--- src/rtl/psum_drain_if.sv ---
// Bus bundle for psum_drain: psum row-mem read port plus the quantized output byte stream.
// master = drain side, slave = row mems / stream consumer.
`timescale 1ns/1ps
interface psum_drain_if #(
    parameter int unsigned ADDR_PSUM = 12,
    parameter int unsigned PSUM_BW   = 32,
    parameter int unsigned OUT_BW    = 8,
    parameter int unsigned NUM_COLS  = 32
);
    logic [NUM_COLS-1:0]         psum_rd_en;
    logic [ADDR_PSUM-1:0]        psum_rd_addr;
    logic [PSUM_BW*NUM_COLS-1:0] psum_rd_data;
    logic [OUT_BW-1:0]           out_data;
    logic                        out_valid;
    logic                        out_ready;
    logic                        out_last;

    modport master (
        output psum_rd_en, psum_rd_addr, out_data, out_valid, out_last,
        input  psum_rd_data, out_ready
    );

    modport slave (
        input  psum_rd_en, psum_rd_addr, out_data, out_valid, out_last,
        output psum_rd_data, out_ready
    );
endinterface

--- src/rtl/psum_drain.sv ---
// Drains the psum row mems after a tile, requantizes 32b psums to 8b and streams them out.
// Optional fused ReLU on the requantized value: define PSUM_DRAIN_RELU_EN.
`timescale 1ns/1ps
module psum_drain #(
    parameter int unsigned ADDR_PSUM = 12,
    parameter int unsigned PSUM_BW   = 32,
    parameter int unsigned OUT_BW    = 8,
    parameter int unsigned NUM_COLS  = 32
) (
    input  logic        clk,
    input  logic        resetn,
    input  logic        start,
    input  logic [5:0]  IMG_H,
    input  logic [5:0]  IMG_W,
    input  logic [7:0]  OC,
    input  logic [4:0]  SHIFT,
    output logic        busy,
    output logic        done,
    psum_drain_if.master bus
);

    localparam int unsigned COL_W  = $clog2(NUM_COLS);
    localparam int unsigned NW_W   = ADDR_PSUM + 1;
    localparam int unsigned PROD_W = 14;
    localparam int unsigned EXT_W  = PSUM_BW + 1;

    localparam logic [PROD_W-1:0]       DEPTH  = PROD_W'(1 << ADDR_PSUM);
    localparam logic signed [EXT_W-1:0] SAT_HI = EXT_W'((1 << (OUT_BW - 1)) - 1);
    localparam logic signed [EXT_W-1:0] SAT_LO = ~SAT_HI;

    localparam logic [1:0] S_IDLE  = 2'd0;
    localparam logic [1:0] S_RUN   = 2'd1;
    localparam logic [1:0] S_FLUSH = 2'd2;

    logic [1:0]           state_q, state_d;
    logic                 busy_q, busy_d;
    logic                 done_q, done_d;
    logic [5:0]           col_q, col_d;
    logic [ADDR_PSUM-1:0] addr_q, addr_d;
    logic [5:0]           h_q, h_d;
    logic [NW_W-1:0]      n_q, n_d;
    logic [4:0]           shift_q, shift_d;

    logic                 d_vld_q;
    logic [COL_W-1:0]     d_col_q;
    logic                 d_last_q;
    logic [OUT_BW-1:0]    fifo_data_q [2];
    logic                 fifo_last_q [2];
    logic                 wr_ptr_q, rd_ptr_q;
    logic [1:0]           fifo_cnt_q;

    logic [PROD_W-1:0]    prod_c;
    logic [NW_W-1:0]      n_in_c;
    logic [5:0]           h_in_c;
    logic                 pop_c, head_last_c, credit_c;
    logic [2:0]           level_c;
    logic                 addr_last_c, col_last_c;
    logic                 issue_c, rd_last_c;
    logic [PSUM_BW-1:0]   x_c;
    logic [OUT_BW-1:0]    q_c;

    // Tile geometry from the start-time inputs; word count clamped to the mem depth.
    assign prod_c = PROD_W'(IMG_W) * PROD_W'(OC);
    assign n_in_c = (prod_c > DEPTH) ? NW_W'(DEPTH) : NW_W'(prod_c);
    assign h_in_c = (IMG_H > 6'(NUM_COLS)) ? 6'(NUM_COLS) : IMG_H;

    assign pop_c       = (fifo_cnt_q != 2'd0) && bus.out_ready;
    assign head_last_c = fifo_last_q[rd_ptr_q];

    // Slots committed = buffered words + the read whose data is on the bus now, less this cycle's pop.
    assign level_c  = 3'(fifo_cnt_q) + 3'(d_vld_q) - 3'(pop_c);
    assign credit_c = (level_c < 3'd2);

    assign addr_last_c = ({1'b0, addr_q} == (n_q - NW_W'(1)));
    assign col_last_c  = (col_q == (h_q - 6'd1));

    always_comb begin
        state_d   = state_q;
        busy_d    = busy_q;
        done_d    = 1'b0;
        col_d     = col_q;
        addr_d    = addr_q;
        h_d       = h_q;
        n_d       = n_q;
        shift_d   = shift_q;
        issue_c   = 1'b0;
        rd_last_c = 1'b0;
        case (state_q)
            S_IDLE: begin
                if (start) begin
                    if (IMG_H == 6'd0 || IMG_W == 6'd0 || OC == 8'd0) begin
                        done_d = 1'b1;
                    end else begin
                        state_d = S_RUN;
                        busy_d  = 1'b1;
                        col_d   = '0;
                        addr_d  = '0;
                        h_d     = h_in_c;
                        n_d     = n_in_c;
                        shift_d = SHIFT;
                    end
                end
            end
            S_RUN: begin
                issue_c = credit_c;
                if (credit_c) begin
                    rd_last_c = addr_last_c && col_last_c;
                    if (addr_last_c) begin
                        addr_d = '0;
                        col_d  = col_q + 6'd1;
                    end else begin
                        addr_d = addr_q + ADDR_PSUM'(1);
                    end
                    if (addr_last_c && col_last_c) begin
                        state_d = S_FLUSH;
                    end
                end
            end
            S_FLUSH: begin
                if (pop_c && head_last_c) begin
                    state_d = S_IDLE;
                    busy_d  = 1'b0;
                    done_d  = 1'b1;
                end
            end
            default: state_d = S_IDLE;
        endcase
    end

    always_ff @(posedge clk or negedge resetn) begin
        if (!resetn) begin
            state_q <= S_IDLE;
            busy_q  <= 1'b0;
            done_q  <= 1'b0;
            col_q   <= '0;
            addr_q  <= '0;
            h_q     <= '0;
            n_q     <= '0;
            shift_q <= '0;
        end else begin
            state_q <= state_d;
            busy_q  <= busy_d;
            done_q  <= done_d;
            col_q   <= col_d;
            addr_q  <= addr_d;
            h_q     <= h_d;
            n_q     <= n_d;
            shift_q <= shift_d;
        end
    end

    // Read data is valid the cycle after the read; pick the column recorded with it.
    assign x_c = bus.psum_rd_data[PSUM_BW*d_col_q +: PSUM_BW];

    always_comb begin
        logic signed [EXT_W-1:0] xe;
        logic signed [EXT_W-1:0] rnd;
        logic signed [EXT_W-1:0] t;
        xe  = {x_c[PSUM_BW-1], x_c};
        rnd = '0;
        if (shift_q != 5'd0) begin
            rnd = EXT_W'(1) << (shift_q - 5'd1);
        end
        t = (xe + rnd) >>> shift_q;
`ifdef PSUM_DRAIN_RELU_EN
        if (t < 0) begin
            t = '0;
        end
`endif
        if (t > SAT_HI) begin
            q_c = SAT_HI[OUT_BW-1:0];
        end else if (t < SAT_LO) begin
            q_c = SAT_LO[OUT_BW-1:0];
        end else begin
            q_c = t[OUT_BW-1:0];
        end
    end

    // Return-data stage and 2-entry output FIFO.
    always_ff @(posedge clk or negedge resetn) begin
        if (!resetn) begin
            d_vld_q     <= 1'b0;
            d_col_q     <= '0;
            d_last_q    <= 1'b0;
            wr_ptr_q    <= 1'b0;
            rd_ptr_q    <= 1'b0;
            fifo_cnt_q  <= 2'd0;
            for (int i = 0; i < 2; i++) begin
                fifo_data_q[i] <= '0;
                fifo_last_q[i] <= 1'b0;
            end
        end else begin
            d_vld_q  <= issue_c;
            d_col_q  <= col_q[COL_W-1:0];
            d_last_q <= rd_last_c;
            if (d_vld_q) begin
                fifo_data_q[wr_ptr_q] <= q_c;
                fifo_last_q[wr_ptr_q] <= d_last_q;
                wr_ptr_q              <= ~wr_ptr_q;
            end
            if (pop_c) begin
                rd_ptr_q <= ~rd_ptr_q;
            end
            fifo_cnt_q <= fifo_cnt_q + 2'(d_vld_q) - 2'(pop_c);
        end
    end

    assign bus.psum_rd_en   = issue_c ? (NUM_COLS'(1) << col_q[COL_W-1:0]) : '0;
    assign bus.psum_rd_addr = addr_q;
    assign bus.out_valid    = (fifo_cnt_q != 2'd0);
    assign bus.out_data     = fifo_data_q[rd_ptr_q];
    assign bus.out_last     = (fifo_cnt_q != 2'd0) && head_last_c;
    assign busy             = busy_q;
    assign done             = done_q;

endmodule

--- src/flat_wrapper.sv ---
// flat-port wrapper written by rule: the top's interface ports become plain ports
module psum_drain_flat 
#(
    parameter int unsigned ADDR_PSUM = 12,
    parameter int unsigned PSUM_BW   = 32,
    parameter int unsigned OUT_BW    = 8,
    parameter int unsigned NUM_COLS  = 32
)
  (clk, resetn, start, IMG_H, IMG_W, OC, SHIFT, busy, done, bus_psum_rd_en, bus_psum_rd_addr, bus_out_data, bus_out_valid, bus_out_last, bus_psum_rd_data, bus_out_ready);
  psum_drain_if #(.ADDR_PSUM(ADDR_PSUM), .PSUM_BW(PSUM_BW), .OUT_BW(OUT_BW), .NUM_COLS(NUM_COLS)) bus_i ();
  input  logic clk;
  input  logic resetn;
  input  logic start;
  input  logic [5:0] IMG_H;
  input  logic [5:0] IMG_W;
  input  logic [7:0] OC;
  input  logic [4:0] SHIFT;
  output logic busy;
  output logic done;
  output wire logic [$bits(bus_i.psum_rd_en)-1:0] bus_psum_rd_en;
  output wire logic [$bits(bus_i.psum_rd_addr)-1:0] bus_psum_rd_addr;
  output wire logic [$bits(bus_i.out_data)-1:0] bus_out_data;
  output wire logic [$bits(bus_i.out_valid)-1:0] bus_out_valid;
  output wire logic [$bits(bus_i.out_last)-1:0] bus_out_last;
  input wire logic [$bits(bus_i.psum_rd_data)-1:0] bus_psum_rd_data;
  input wire logic [$bits(bus_i.out_ready)-1:0] bus_out_ready;
  assign bus_psum_rd_en = bus_i.psum_rd_en;
  assign bus_psum_rd_addr = bus_i.psum_rd_addr;
  assign bus_out_data = bus_i.out_data;
  assign bus_out_valid = bus_i.out_valid;
  assign bus_out_last = bus_i.out_last;
  assign bus_i.psum_rd_data = bus_psum_rd_data;
  assign bus_i.out_ready = bus_out_ready;
  psum_drain #(.ADDR_PSUM(ADDR_PSUM), .PSUM_BW(PSUM_BW), .OUT_BW(OUT_BW), .NUM_COLS(NUM_COLS)) u_core (.clk(clk), .resetn(resetn), .start(start), .IMG_H(IMG_H), .IMG_W(IMG_W), .OC(OC), .SHIFT(SHIFT), .busy(busy), .done(done), .bus(bus_i));
endmodule
--- config.mk ---
export PLATFORM = asap7
export DESIGN_NAME = psum_drain_flat
export DESIGN_NICKNAME = d
export VERILOG_FILES = /design/src/rtl/psum_drain_if.sv /design/src/rtl/psum_drain.sv /design/src/flat_wrapper.sv
export SDC_FILE = /design/constraint.sdc
export NUM_CORES = 1
export LEC_CHECK = 0
export ABC_CLOCK_PERIOD_IN_PS = 1470
export BUFFER_PORTS_ARGS = -buffer_cell BUFx2_ASAP7_75t_R
export CAP_MARGIN = 20
export CORE_AREA = 1.5 1.5 36.5 36.7
export CORNER = WC
export CTS_CLUSTER_DIAMETER = 50
export DETAILED_ROUTE_END_ITERATION = 6
export DIE_AREA = 0 0 38 38.2
export GPL_TIMING_DRIVEN = 0
export HOLD_SLACK_MARGIN = 10.0
export PLACE_DENSITY = 0.51
export SYNTH_ARGS = -nofsm -noshare
export SYNTH_HDL_FRONTEND = slang
export SYNTH_SLANG_ARGS = --single-unit
--- constraint.sdc ---
# times in ps, capacitances in fF
create_clock -name clk -period 1470 [get_ports clk]
set_input_delay 73.5 -clock clk [delete_from_list [all_inputs] [get_ports clk]]
set_output_delay 73.5 -clock clk [all_outputs]
set_load 5 [all_outputs]
# After elaboration in Yosys (flattened, before gate mapping)
# Index checks and enable logic that the tools add are counted.
# word_totals
reg_bits	75
out_inout_bits	56
# classes
addsub	10
multipliers	1
n_lt_le_gt_ge	8
n_eq_ne	10
shift	4
n_mux	45
n_bitwise	5
n_reduce_logical	20
# op_table
op	count
1024-bit by 11-bit indexed part select with 32-bit output	1
12-bit two-way mux	4
8-bit two-way mux	6
32-bit by 33-bit adder with 33-bit output	1
33-bit by 8-bit > comparator with 1-bit output, second input constant	1
33-bit by 8-bit < comparator with 1-bit output, second input constant	1
33-bit two-way mux	1
1-bit by 5-bit << shifter with 33-bit output, first input constant	1
33-bit by 5-bit >>> shifter with 33-bit output	1
32-bit two-way mux	1
1-bit by 5-bit << shifter with 32-bit output, first input constant	1
6-bit two-way mux	5
12-bit case mux with 2 select lines	1
16-bit bitwise mux	1
14-bit by 13-bit > comparator with 1-bit output, second input constant	1
6-bit by 8-bit multiplier with 14-bit output	1
12-bit by 13-bit equality test with 1-bit output	1
1-bit two-way mux	13
13-bit two-way mux	1
13-bit by 1-bit subtractor with 13-bit output, second input constant	1
12-bit by 1-bit adder with 12-bit output, second input constant	1
6-bit zero test	2
6-bit case mux with 2 select lines	1
2-bit two-way mux	5
32 further kinds	50

# Longest topological paths before layout
# Gate-level depths: netlist of run 1.
# depth
ltp_word	9
mapped_depth	28
mapped_depth_nobuf	26

# Least setup slack after synthesis of run 1
# No wires, ideal clock.
# synth_path
kind	reg2reg
from	register u_core.d_col_q[1]
to	register u_core.fifo_data_q[10] (netlist bit)
arrival_ps	1251.2
t_required_ps	1456.6
setup_slack_ps	205.4
stages_incl_launch_ff	27
path_buffers	4
synth_period_minus_slack_ps	1264.6
cell_sequence	DFFASRHQNx1 > BUFx12f > BUFx12f > BUFx3 > NAND2x1 > OA211x2 > NOR3x1 > OA33x2 > AND2x2 > INVx1 > FAx1 > INVx1 > OA31x2 > OA31x2 > NOR2x1 > AO221x1 > AO32x1 > BUFx3 > OA211x2 > OA21x2 > OR5x1 > AO31x2 > OA21x2 > OR5x1 > OR4x1 > OA31x2 > AO221x2
# synth_between
elab_chain_cells	7
word_cells_on_any_way	8
classes_between	1 x add/sub; 2 x order compare; 2 x shift; 3 x mux
# synth_rtl
element	line	rtl
start, declared	psum_drain.sv:45	logic [COL_W-1:0] d_col_q;
start signal, assigned	psum_drain.sv:194	d_col_q <= col_q[COL_W-1:0];
1024-bit by 11-bit indexed part select with 32-bit output *	psum_drain.sv:153	assign x_c = bus.psum_rd_data[PSUM_BW*d_col_q +: PSUM_BW];
32-bit by 33-bit adder with 33-bit output *	psum_drain.sv:164	t = (xe + rnd) >>> shift_q;
33-bit by 5-bit >>> shifter with 33-bit output *	psum_drain.sv:164	
33-bit by 8-bit < comparator with 1-bit output	psum_drain.sv:172	end else if (t < SAT_LO) begin
8-bit two-way mux	psum_drain.sv:172	
8-bit two-way mux *	psum_drain.sv:170	if (t > SAT_HI) begin
16-bit bitwise mux *	psum_drain.sv:197	fifo_data_q[wr_ptr_q] <= q_c;
end signal, assigned by index	psum_drain.sv:197	
end, declared	psum_drain.sv:47	logic [OUT_BW-1:0] fifo_data_q [2];
# Mark *: on every way between the ends. The rest lies on a longest branch, timed or not.
# A chain may end at the register's enable or synchronous reset.

# Final worst setup path of run 1
# layout_path
from	register u_core.d_col_q[1]
to	register u_core.fifo_data_q[11] (netlist bit)
# The elaborated chain is that of the path after synthesis.

==> results.sh, run 1 <==
export IMPL_cts_tree="built"
export IMPL_synth_area_um2=356.7
export IMPL_nets=5524
export IMPL_h_tree_depth=3
export IMPL_fmax_ghz=0.6919
export IMPL_syn_inst=3254
export IMPL_clockRootBuffer="BUFx8"
export IMPL_power_uw=850.7
export IMPL_viasPerCell=8.858
export IMPL_relSlewSlack_pct=39.61
export IMPL_period_share_pct=98.32
export IMPL_clockBufferDepth=2
export IMPL_hold_path_class="input pin to async pin"
export IMPL_r2r_end="u_core.fifo_data_q[11]"
export IMPL_layout_common_cells="BUFx2, NAND2x1, AO33x2, INVx1, OA21x2"
export IMPL_synth_area_per_cell_um2=0.1096
export IMPL_drive_gt1_share_pct=52.01
export IMPL_status="complete, no violations"
export IMPL_synth_cell_types=57
export IMPL_yosysSeqAreaShare_pct=7.971
export IMPL_area_delta_synth_final_pct=26.98
export IMPL_insertion_delay_ps=80
export IMPL_arrival_ps=1492
export IMPL_cellLeakagePower_uw=5.620
export IMPL_r2r_slack_ps=25
export IMPL_clk_pin_slew_ps=26
export IMPL_drc_errors=0
export IMPL_final_common_cell="BUFx2"
export IMPL_dp_slack_ps=-18.89
export IMPL_die_area_mm2=0.001452
export IMPL_power_density_mw_per_mm2=1878
export IMPL_ant_nets=0
export IMPL_critPathCaptureType="flip-flop"
export IMPL_hold_worst_slack_ps=20.70
export IMPL_grt_pass1_wl_um=30380
export IMPL_track_usage_pct=18.63
export IMPL_io_pins=1109
export IMPL_fin_skew_ps=6.443
export IMPL_crit_fanout=10
export IMPL_grt_start_max_net_pins=38
export IMPL_finalNonFillerCells=4772
export IMPL_rsz0062_at_grt="false"
export IMPL_num_rows=129
export IMPL_cts_buffers_inserted=9
export IMPL_grt_ovfl_total=0
export IMPL_yosysWarnings=1
export IMPL_wl_per_cell_um=5.009
export IMPL_io_buffer_count=1100
export IMPL_start_kind="flip-flop"
export IMPL_coreArea_mm2=0.001217
export IMPL_max_cap_viol_count=0
export IMPL_drt_iter0_drc=1089
export IMPL_worst_slack_ps=24.76
export IMPL_rr_worst_depth=27
export IMPL_clock_sinks=75
export IMPL_die_width_um=38
export IMPL_drt_total_wl_um=23900
export IMPL_worst_pin_slew_ps=193.3
export IMPL_drtPass1Iterations=7
export IMPL_fillers=6907
export IMPL_vdd_drop_max_v=0.0007430
export IMPL_start_util_pct=29.31
export IMPL_diodes=0
export IMPL_place_gp_congestion=0.6780
export IMPL_endpoint="u_core.fifo_data_q[11]"
export IMPL_synth_seq_cells=75
export IMPL_hold_viol=0
export IMPL_period_needed_ps=1445
export IMPL_place_inst=4753
export IMPL_first_global_vias=35990
export IMPL_slew_viol_final=0
export IMPL_crit_type="flip-flop to flip-flop"
export IMPL_finalSetupViolCount=0
export IMPL_r2r_start="u_core.d_col_q[1]"
export IMPL_crit_start="u_core.d_col_q[1]"
export IMPL_place_hpwl_um=20760
export IMPL_dieHeight_um=38.20
export IMPL_vias=42270
export IMPL_required_ps=1517
[worst min path at each step]
stage	from	endpoint	slack, ps	cells past startpoint
detailed placement	u_core.fifo_data_q[7]	u_core.fifo_data_q[7]	86	1
CTS	resetn	u_core.bus.psum_rd_addr[7]	20	2
global route	resetn	u_core.bus.psum_rd_addr[7]	19	2
finish	resetn	u_core.bus.psum_rd_addr[7]	21	2
floorplan	resetn	u_core.bus.psum_rd_addr[0]	45	0
global placement	u_core.fifo_data_q[7]	u_core.fifo_data_q[7]	85	1
[state kept, by name (all words and copies together) (netlist names)]
name and cells:
u_core.fifo_last_q 2, u_core.d_col_q 5, u_core.d_last_q 1, u_core.d_vld_q 1, u_core.fifo_data_q 16, u_core.fifo_cnt_q 2, u_core.shift_q 5, u_core.rd_ptr_q 1
u_core.h_q 6, u_core.wr_ptr_q 1, u_core.busy 1, u_core.n_q 13, u_core.state_q 2, u_core.col_q 6, u_core.done 1, u_core.bus.psum_rd_addr 12
[Yosys cell counts, drive strengths merged]
library cell	number	area, µm²
OA22	3	0.4374
AO31	7	1.633
XOR2	37	5.934
AO32	10	1.166
NAND2	1061	92.87
AO221	33	5.074
NOR3	28	4.491
OAI22	8	1.166
OR3	116	10.15
BUF	266	29.54
OA221	6	1.400
AO21	112	9.798
AND3	85	7.436
NAND3	6	0.9623
OA211	98	11.43
NOR2	53	4.636
OA222	1	0.1750
AND2	159	14.00
AO33	232	33.83
AND5	13	1.516
TIEHI	1	0.04374
AO211	12	2.799
OR4	83	8.602
AOI22	2	0.2916
DFFASRHQN	75	28.43
OA33	6	0.8748
XNOR2	83	13.40
AO22	9	1.181
OR2	49	4.374
FA	27	5.511
AOI221	10	2.041
OA21	180	18.37
OA31	16	3.499
MAJ	9	1.181
AND4	41	4.228
OR5	14	1.648
AOI211	25	4.374
AOI21	39	4.549
INV	198	8.850
OAI21	41	4.782
[worst max-delay path, cell delays in order, from the launching register on]
cell	delay, ps
DFFASRHQNx1	107
BUFx12f	45
INVx13	22
BUFx6f	41
BUFx12f	38
BUFx6f	41
NAND2x1	19
AO33x2	77
OAI21x1	25
AND4x2	71
NAND2x1	25
FAx1	32
INVx1	29
OA31x2	48
OA31x2	45
NOR2x1	22
AO221x1	71
AOI221x1	68
OR3x1	79
AND3x1	38
OR4x1	90
OA222x2	66
NAND2x1	23
AND5x1	64
AO31x2	36
AO31x2	44
BUFx2	54
AO221x2	49
[metal layers]
layer / GRT usage (%) / up-vias / wire [µm]
M1: - / 13980 / -
M2: 34.17 / 22850 / 7118
M3: 34.24 / 4396 / 10130
M4: 11.76 / 1011 / 3946
M5: 12.28 / 24 / 2698
M6: 0 / 2 / 5
M7: 0 / - / 3
[where the power goes]
part           switching, µW  internal [µW]
registers               14.3           64.9
clock network           18.2           21.7
logic                    392            334
[cell type report]
| class | count | area (µm²) | area share [%] |
|---|---|---|---|
| tie | 75 | 3.281 | 0.7244 |
| buffer | 265 | 29.45 | 6.503 |
| clock inverter | 3 | 0.2624 | 0.05795 |
| clock buffer | 13 | 2.070 | 0.4572 |
| multi-input combinational | 2714 | 289.8 | 63.99 |
| inverter | 198 | 8.850 | 1.954 |
| tap | 323 | 9.419 | 2.080 |
| sequential | 75 | 28.43 | 6.278 |
| timing repair buffer | 1106 | 81.30 | 17.95 |
[cell families (layout without fill, tap and decap cells)]
logic type,after synthesis,in the layout,synth area share [%]
simple gates,1708,1708,43.43
compound gates,850,850,30.52
fa+ha+maj,36,36,1.876
flops,75,75,7.971
buf+inv,464,1585,10.76
other cells,1,75,0.01226
xor+xnor,120,120,5.420
[repair_timing]
action                                  4_1_cts  5_1_grt
setup buffers                                 2        1
cloned                                        0        0
pin swaps                                     1        1
hold endpoints to repair                     12        0
hold buffers                                  1        0
endpoints found under the setup margin       14       14
resized for setup                             0        1
[per-stage QoR]
stage,cell area [µm²],setup TNS [ps],utilization [%]
floorplan,359.9,0,-
global placement,449.5,-177.1,36.94
detailed placement,450.2,-180.2,36.99
CTS,452.9,0,37.22
global route,452.9,0,37.22
finish,452.9,0,37.22
No activity file was read; power rests on OpenSTA's default activity.
==> inputs of run 2 (changes only) <==
- PLACE_DENSITY: 0.51 -> default
- PLACE_DENSITY_LB_ADDON: default -> 0.05
==> results.sh, run 2 (synthesis results as in run 1) <==
export IMPL_critPathCaptureType="flip-flop"
export IMPL_io_buffer_count=1100
export IMPL_crit_fanout=10
export IMPL_num_rows=129
export IMPL_crit_type="flip-flop to flip-flop"
export IMPL_finalSetupViolCount=0
export IMPL_period_share_pct=98.22
export IMPL_place_gp_congestion=0.6721
export IMPL_required_ps=1543
export IMPL_diodes=0
export IMPL_final_area_um2=453.2
export IMPL_use_m2_pct=36.51
export IMPL_drt_iter0_drc=1074
export IMPL_layout_common_cells="BUFx2, NAND2x1, AO33x2, INVx1, OA21x2"
export IMPL_coreArea_mm2=0.001217
export IMPL_viasPerCell=8.850
export IMPL_r2r_slack_ps=26
export IMPL_final_setup_tns_ps=0
export IMPL_drc_errors=0
export IMPL_clockBufferDepth=2
export IMPL_vias=42240
export IMPL_io_pins=1109
export IMPL_grt_ovfl_total=0
export IMPL_hold_path_class="input pin to async pin"
export IMPL_regMostFlops="u_core.fifo_data_q"
export IMPL_start_kind="flip-flop"
export IMPL_drtPass1Iterations=5
export IMPL_fin_skew_ps=6.492
export IMPL_final_common_cell="BUFx2"
export IMPL_drt_total_wl_um=24100
export IMPL_place_area_um2=450.1
export IMPL_area_delta_synth_final_pct=27.07
export IMPL_place_hpwl_um=20750
export IMPL_finalNonFillerCells=4773
export IMPL_die_width_um=38
export IMPL_place_inst=4753
export IMPL_arrival_ps=1516
export IMPL_h_tree_depth=3
export IMPL_r2r_start="u_core.d_col_q[2]"
export IMPL_cts_buffers_inserted=9
export IMPL_nets=5525
export IMPL_rsz0062_at_grt="false"
export IMPL_start_util_pct=29.31
export IMPL_period_needed_ps=1444
export IMPL_grt_start_max_net_pins=35
export IMPL_vdd_drop_max_v=0.0007499
export IMPL_track_usage_pct=18.81
export IMPL_cellLeakagePower_uw=5.618
export IMPL_first_global_vias=35730
export IMPL_clock_sinks=75
export IMPL_max_cap_viol_count=0
export IMPL_worst_pin_slew_ps=187.0
export IMPL_grt_pass1_wl_um=30530
export IMPL_die_area_mm2=0.001452
export IMPL_fmax_ghz=0.6926
export IMPL_dieHeight_um=38.20
export IMPL_r2r_end="u_core.fifo_data_q[3]"
export IMPL_hold_viol=0
export IMPL_wl_per_cell_um=5.049
export IMPL_endpoint="u_core.fifo_data_q[3]"
export IMPL_slew_viol_final=0
export IMPL_top_usage_layer="M2"
export IMPL_cts_tree="built"
export IMPL_use_m3_pct=33.75
export IMPL_clockRootBuffer="BUFx8"
export IMPL_fillers=7050
export IMPL_relSlewSlack_pct=41.55
export IMPL_insertion_delay_ps=83
export IMPL_rr_worst_depth=25
export IMPL_largest_register_ffs=16
export IMPL_grt_m4_usage_pct=12.57
export IMPL_crit_start="u_core.d_col_q[2]"
export IMPL_ant_nets=0
export IMPL_drive_gt1_share_pct=52.02
export IMPL_power_density_mw_per_mm2=1883
export IMPL_status="complete, no violations"
export IMPL_clk_pin_slew_ps=28
==> run 2: cell types whose count changed in the layout (fill, tap and decap cells not counted), sizes merged <==
cell and change:
BUF -3, CKINVDC +2, INV +2
==> run 2: how the worst min path moves through the flow <==
stage	cells past startpoint	start	end	slack (ps)
4_1_cts	2	resetn	u_core.done	20
2_1_floorplan	0	resetn	u_core.bus.psum_rd_addr[0]	45
3_3_place_gp	1	u_core.fifo_data_q[7]	u_core.fifo_data_q[7]	86
3_5_place_dp	1	u_core.fifo_data_q[7]	u_core.fifo_data_q[7]	86
5_1_grt	2	resetn	u_core.done	20
6_report	2	resetn	u_core.done	22
==> run 2: what timing repair did <==
| item | 4_1_cts | 5_1_grt |
|---|---|---|
| hold buffers | 1 | 0 |
| endpoints found under the hold margin | 19 | 0 |
| setup buffers | 0 | 3 |
| gates resized for setup | 0 | 1 |
| endpoints found under the setup margin | 0 | 14 |
==> run 2: power by group <==
part | internal (µW) | switching (µW) | leakage [µW]
registers | 64.8 | 14.7 | 0.164
logic | 334 | 393 | 5.41
clock network | 19.2 | 22.3 | 0.0443
total | 418 | 430 | 5.62
==> run 2: critical path: stages, from the launching register on <==
cell	delay (ps)
DFFASRHQNx1	125
INVx1	32
BUFx2	60
BUFx2	68
BUFx2	73
NOR3x1	30
OA33x2	65
AND2x2	40
INVx1	28
FAx1	34
INVx1	27
OA31x2	48
OA31x2	46
NOR2x1	21
AO221x1	73
AO32x1	67
BUFx3	44
OA211x2	66
OA21x2	43
OR5x1	88
AO31x2	41
OA21x2	37
OR5x1	72
OR4x1	73
OA31x2	59
AO221x2	61
==> run 2: layout make-up <==
| class | instances | area [µm²] | area share, % |
|---|---|---|---|
| Timing Repair Buffer | 1106 | 81.11 | 17.90 |
| Clock buffer | 9 | 1.575 | 0.3474 |
| Tap cell | 323 | 9.419 | 2.078 |
| Tie cell | 75 | 3.281 | 0.7238 |
| Sequential cell | 75 | 28.43 | 6.273 |
| Buffer | 266 | 29.54 | 6.518 |
| Multi-Input combinational cell | 2714 | 289.8 | 63.95 |
| Inverter | 198 | 8.850 | 1.953 |
| Clock inverter | 7 | 1.196 | 0.2638 |
==> run 2: stage by stage <==
stage          utilization [%]  setup slack, ps  power, µW  hold slack (ps)
2_1_floorplan                -            205.4      628.9            45.25
3_3_place_gp             36.94            19.89      803.6            85.50
3_5_place_dp             36.99            21.29      802.8            85.67
4_1_cts                  37.22            16.96      845.2            20.29
5_1_grt                  37.24            6.378      878.3            20.02
6_report                 37.24            26.19      853.5            21.96
==> run 2: layer usage <==
layer	vias up	share of wire [%]	wire length [µm]
M1	13980	-	-
M2	23290	33	7926
M3	4004	42	10060
M4	943	16	3805
M5	20	9.6	2303
M6	0	0.0041	1
M7	-	0	0
==> inputs of run 3 (changes only) <==
- ABC_CLOCK_PERIOD_IN_PS: 1470 -> 1857
- clock period: 1470 -> 1857 ps (I/O delays scaled with it)
==> results.sh, run 3 (synthesis results as in run 1) <==
export IMPL_arrival_ps=1524
export IMPL_largest_register_ffs=16
export IMPL_area_delta_synth_final_pct=26.98
export IMPL_dieHeight_um=38.20
export IMPL_wl_per_cell_um=5.054
export IMPL_track_usage_pct=18.81
export IMPL_cts_tree="built"
export IMPL_place_hpwl_um=20750
export IMPL_place_gp_congestion=0.6721
export IMPL_regMostFlops="u_core.fifo_data_q"
export IMPL_cts_setup_buffers=0
export IMPL_cpPeakStageDelay_ps=98
export IMPL_crit_top_cell="NAND2x1"
export IMPL_clock_sinks=75
export IMPL_clockRootBuffer="BUFx8"
export IMPL_r2r_slack_ps=385
export IMPL_die_area_mm2=0.001452
export IMPL_slew_viol_final=0
export IMPL_period_needed_ps=1472
export IMPL_drc_errors=0
export IMPL_viasPerCell=8.856
export IMPL_final_common_cell="BUFx2"
export IMPL_drt_m2_wl_um=7957
export IMPL_io_buffer_count=1100
export IMPL_worst_pin_slew_ps=186.7
export IMPL_crit_type="flip-flop to flip-flop"
export IMPL_fmax_ghz=0.6793
export IMPL_grt_start_max_net_pins=35
export IMPL_clockBufferDepth=2
export IMPL_power_density_mw_per_mm2=1495
export IMPL_crit_start="u_core.d_col_q[1]"
export IMPL_period_share_pct=79.28
export IMPL_coreArea_mm2=0.001217
export IMPL_die_width_um=38
export IMPL_top_usage_layer="M2"
export IMPL_fin_skew_ps=5.899
export IMPL_hold_path_class="input pin to async pin"
export IMPL_critPathCaptureType="flip-flop"
export IMPL_hold_viol=0
export IMPL_start_kind="flip-flop"
export IMPL_start_util_pct=29.31
export IMPL_use_m2_pct=36.51
export IMPL_rsz0062_at_grt="false"
export IMPL_h_tree_depth=3
export IMPL_vias=42230
export IMPL_ant_nets=0
export IMPL_insertion_delay_ps=82
export IMPL_place_inst=4753
export IMPL_num_rows=129
export IMPL_diodes=0
export IMPL_grt_m4_usage_pct=12.57
export IMPL_grt_pass1_wl_um=30530
export IMPL_critPathSlowestCell="DFFASRHQNx1"
export IMPL_max_cap_viol_count=0
export IMPL_use_m3_pct=33.75
export IMPL_io_pins=1109
export IMPL_routed_wl_m3_um=10060
export IMPL_final_setup_tns_ps=0
export IMPL_r2r_end="u_core.fifo_data_q[11]"
export IMPL_hold_buffers=0
export IMPL_drt_iter0_drc=995
export IMPL_clk_pin_slew_ps=29
export IMPL_crit_fanout=10
export IMPL_drt_total_wl_um=24100
export IMPL_first_global_vias=35730
export IMPL_required_ps=1909
export IMPL_route_m4_wl_um=3773
export IMPL_finish_utilization_pct=37.22
export IMPL_nets=5521
export IMPL_finalSetupViolCount=0
export IMPL_r2r_start="u_core.d_col_q[1]"
export IMPL_cellLeakagePower_uw=5.611
export IMPL_vdd_drop_max_v=0.0005957
export IMPL_grt_ovfl_total=0
export IMPL_status="complete, no violations"
export IMPL_drive_gt1_share_pct=51.96
export IMPL_drtPass1Iterations=5
export IMPL_ctsResizeCount=0
export IMPL_layout_common_cells="BUFx2, NAND2x1, AO33x2, INVx1, OA21x2"
export IMPL_relSlewSlack_pct=41.67
export IMPL_finalNonFillerCells=4769
export IMPL_cts_buffers_inserted=9
export IMPL_rr_worst_depth=26
## run 3: worst max-delay path by stage
stage / cells past startpoint / slack (ps) / to
final: 26 / 385 / u_core.fifo_data_q[11]
after global routing: 26 / 347 / u_core.fifo_data_q[11]
after CTS: 26 / 404 / u_core.fifo_data_q[11]
after detailed placement: 26 / 408 / u_core.fifo_data_q[10]
after global placement: 26 / 407 / u_core.fifo_data_q[11]
after floorplan: 26 / 592 / u_core.fifo_data_q[10]
## run 3: cell type report
type / count / area [µm²]
flip-flops and latches: 75 / 28.43
clock buffers: 9 / 1.575
multi-input cells: 2714 / 289.8
tie cells: 75 / 3.281
plain buffers: 266 / 29.54
well taps: 323 / 9.419
clock inverters: 7 / 1.196
fillers: 7046 / 764.0
inverters: 198 / 8.850
repair buffers: 1102 / 80.80
## run 3: routing by layer
layer / part of all wire, % / vias up
M7: 0.0041 / -
M6: 0.0041 / 4
M5: 9.6 / 24
M4: 16 / 943
M3: 42 / 3920
M2: 33 / 23370
M1: - / 13970
## run 3: critical path, delay by kind of cell (launching register included)
family	cells	cell delay (ps)
DFF	1	98
AOI/OAI and AO/OA	10	548
and+or+nand+nor	9	452
buffers and inverters	6	273
adders and majority gates	1	33
## run 3: where the power goes
group | internal (µW) | leakage, µW | switching, µW
clock | 15.2 | 0.0443 | 17.6
sequential | 51.3 | 0.164 | 11.6
combinational | 264 | 5.40 | 312
total | 330 | 5.61 | 341
## run 3: stage by stage
step	total power, µW	hold slack [ps]	cell area [µm²]	worst slack, ps
2_1_floorplan	498.8	64.60	359.9	592.4
3_3_place_gp	637.3	85.50	449.5	406.9
3_5_place_dp	636.6	85.67	450.1	408.3
4_1_cts	670.2	17.60	452.9	404.0
5_1_grt	696.1	16.21	452.9	347.4
6_report	677.0	19.28	452.9	384.8
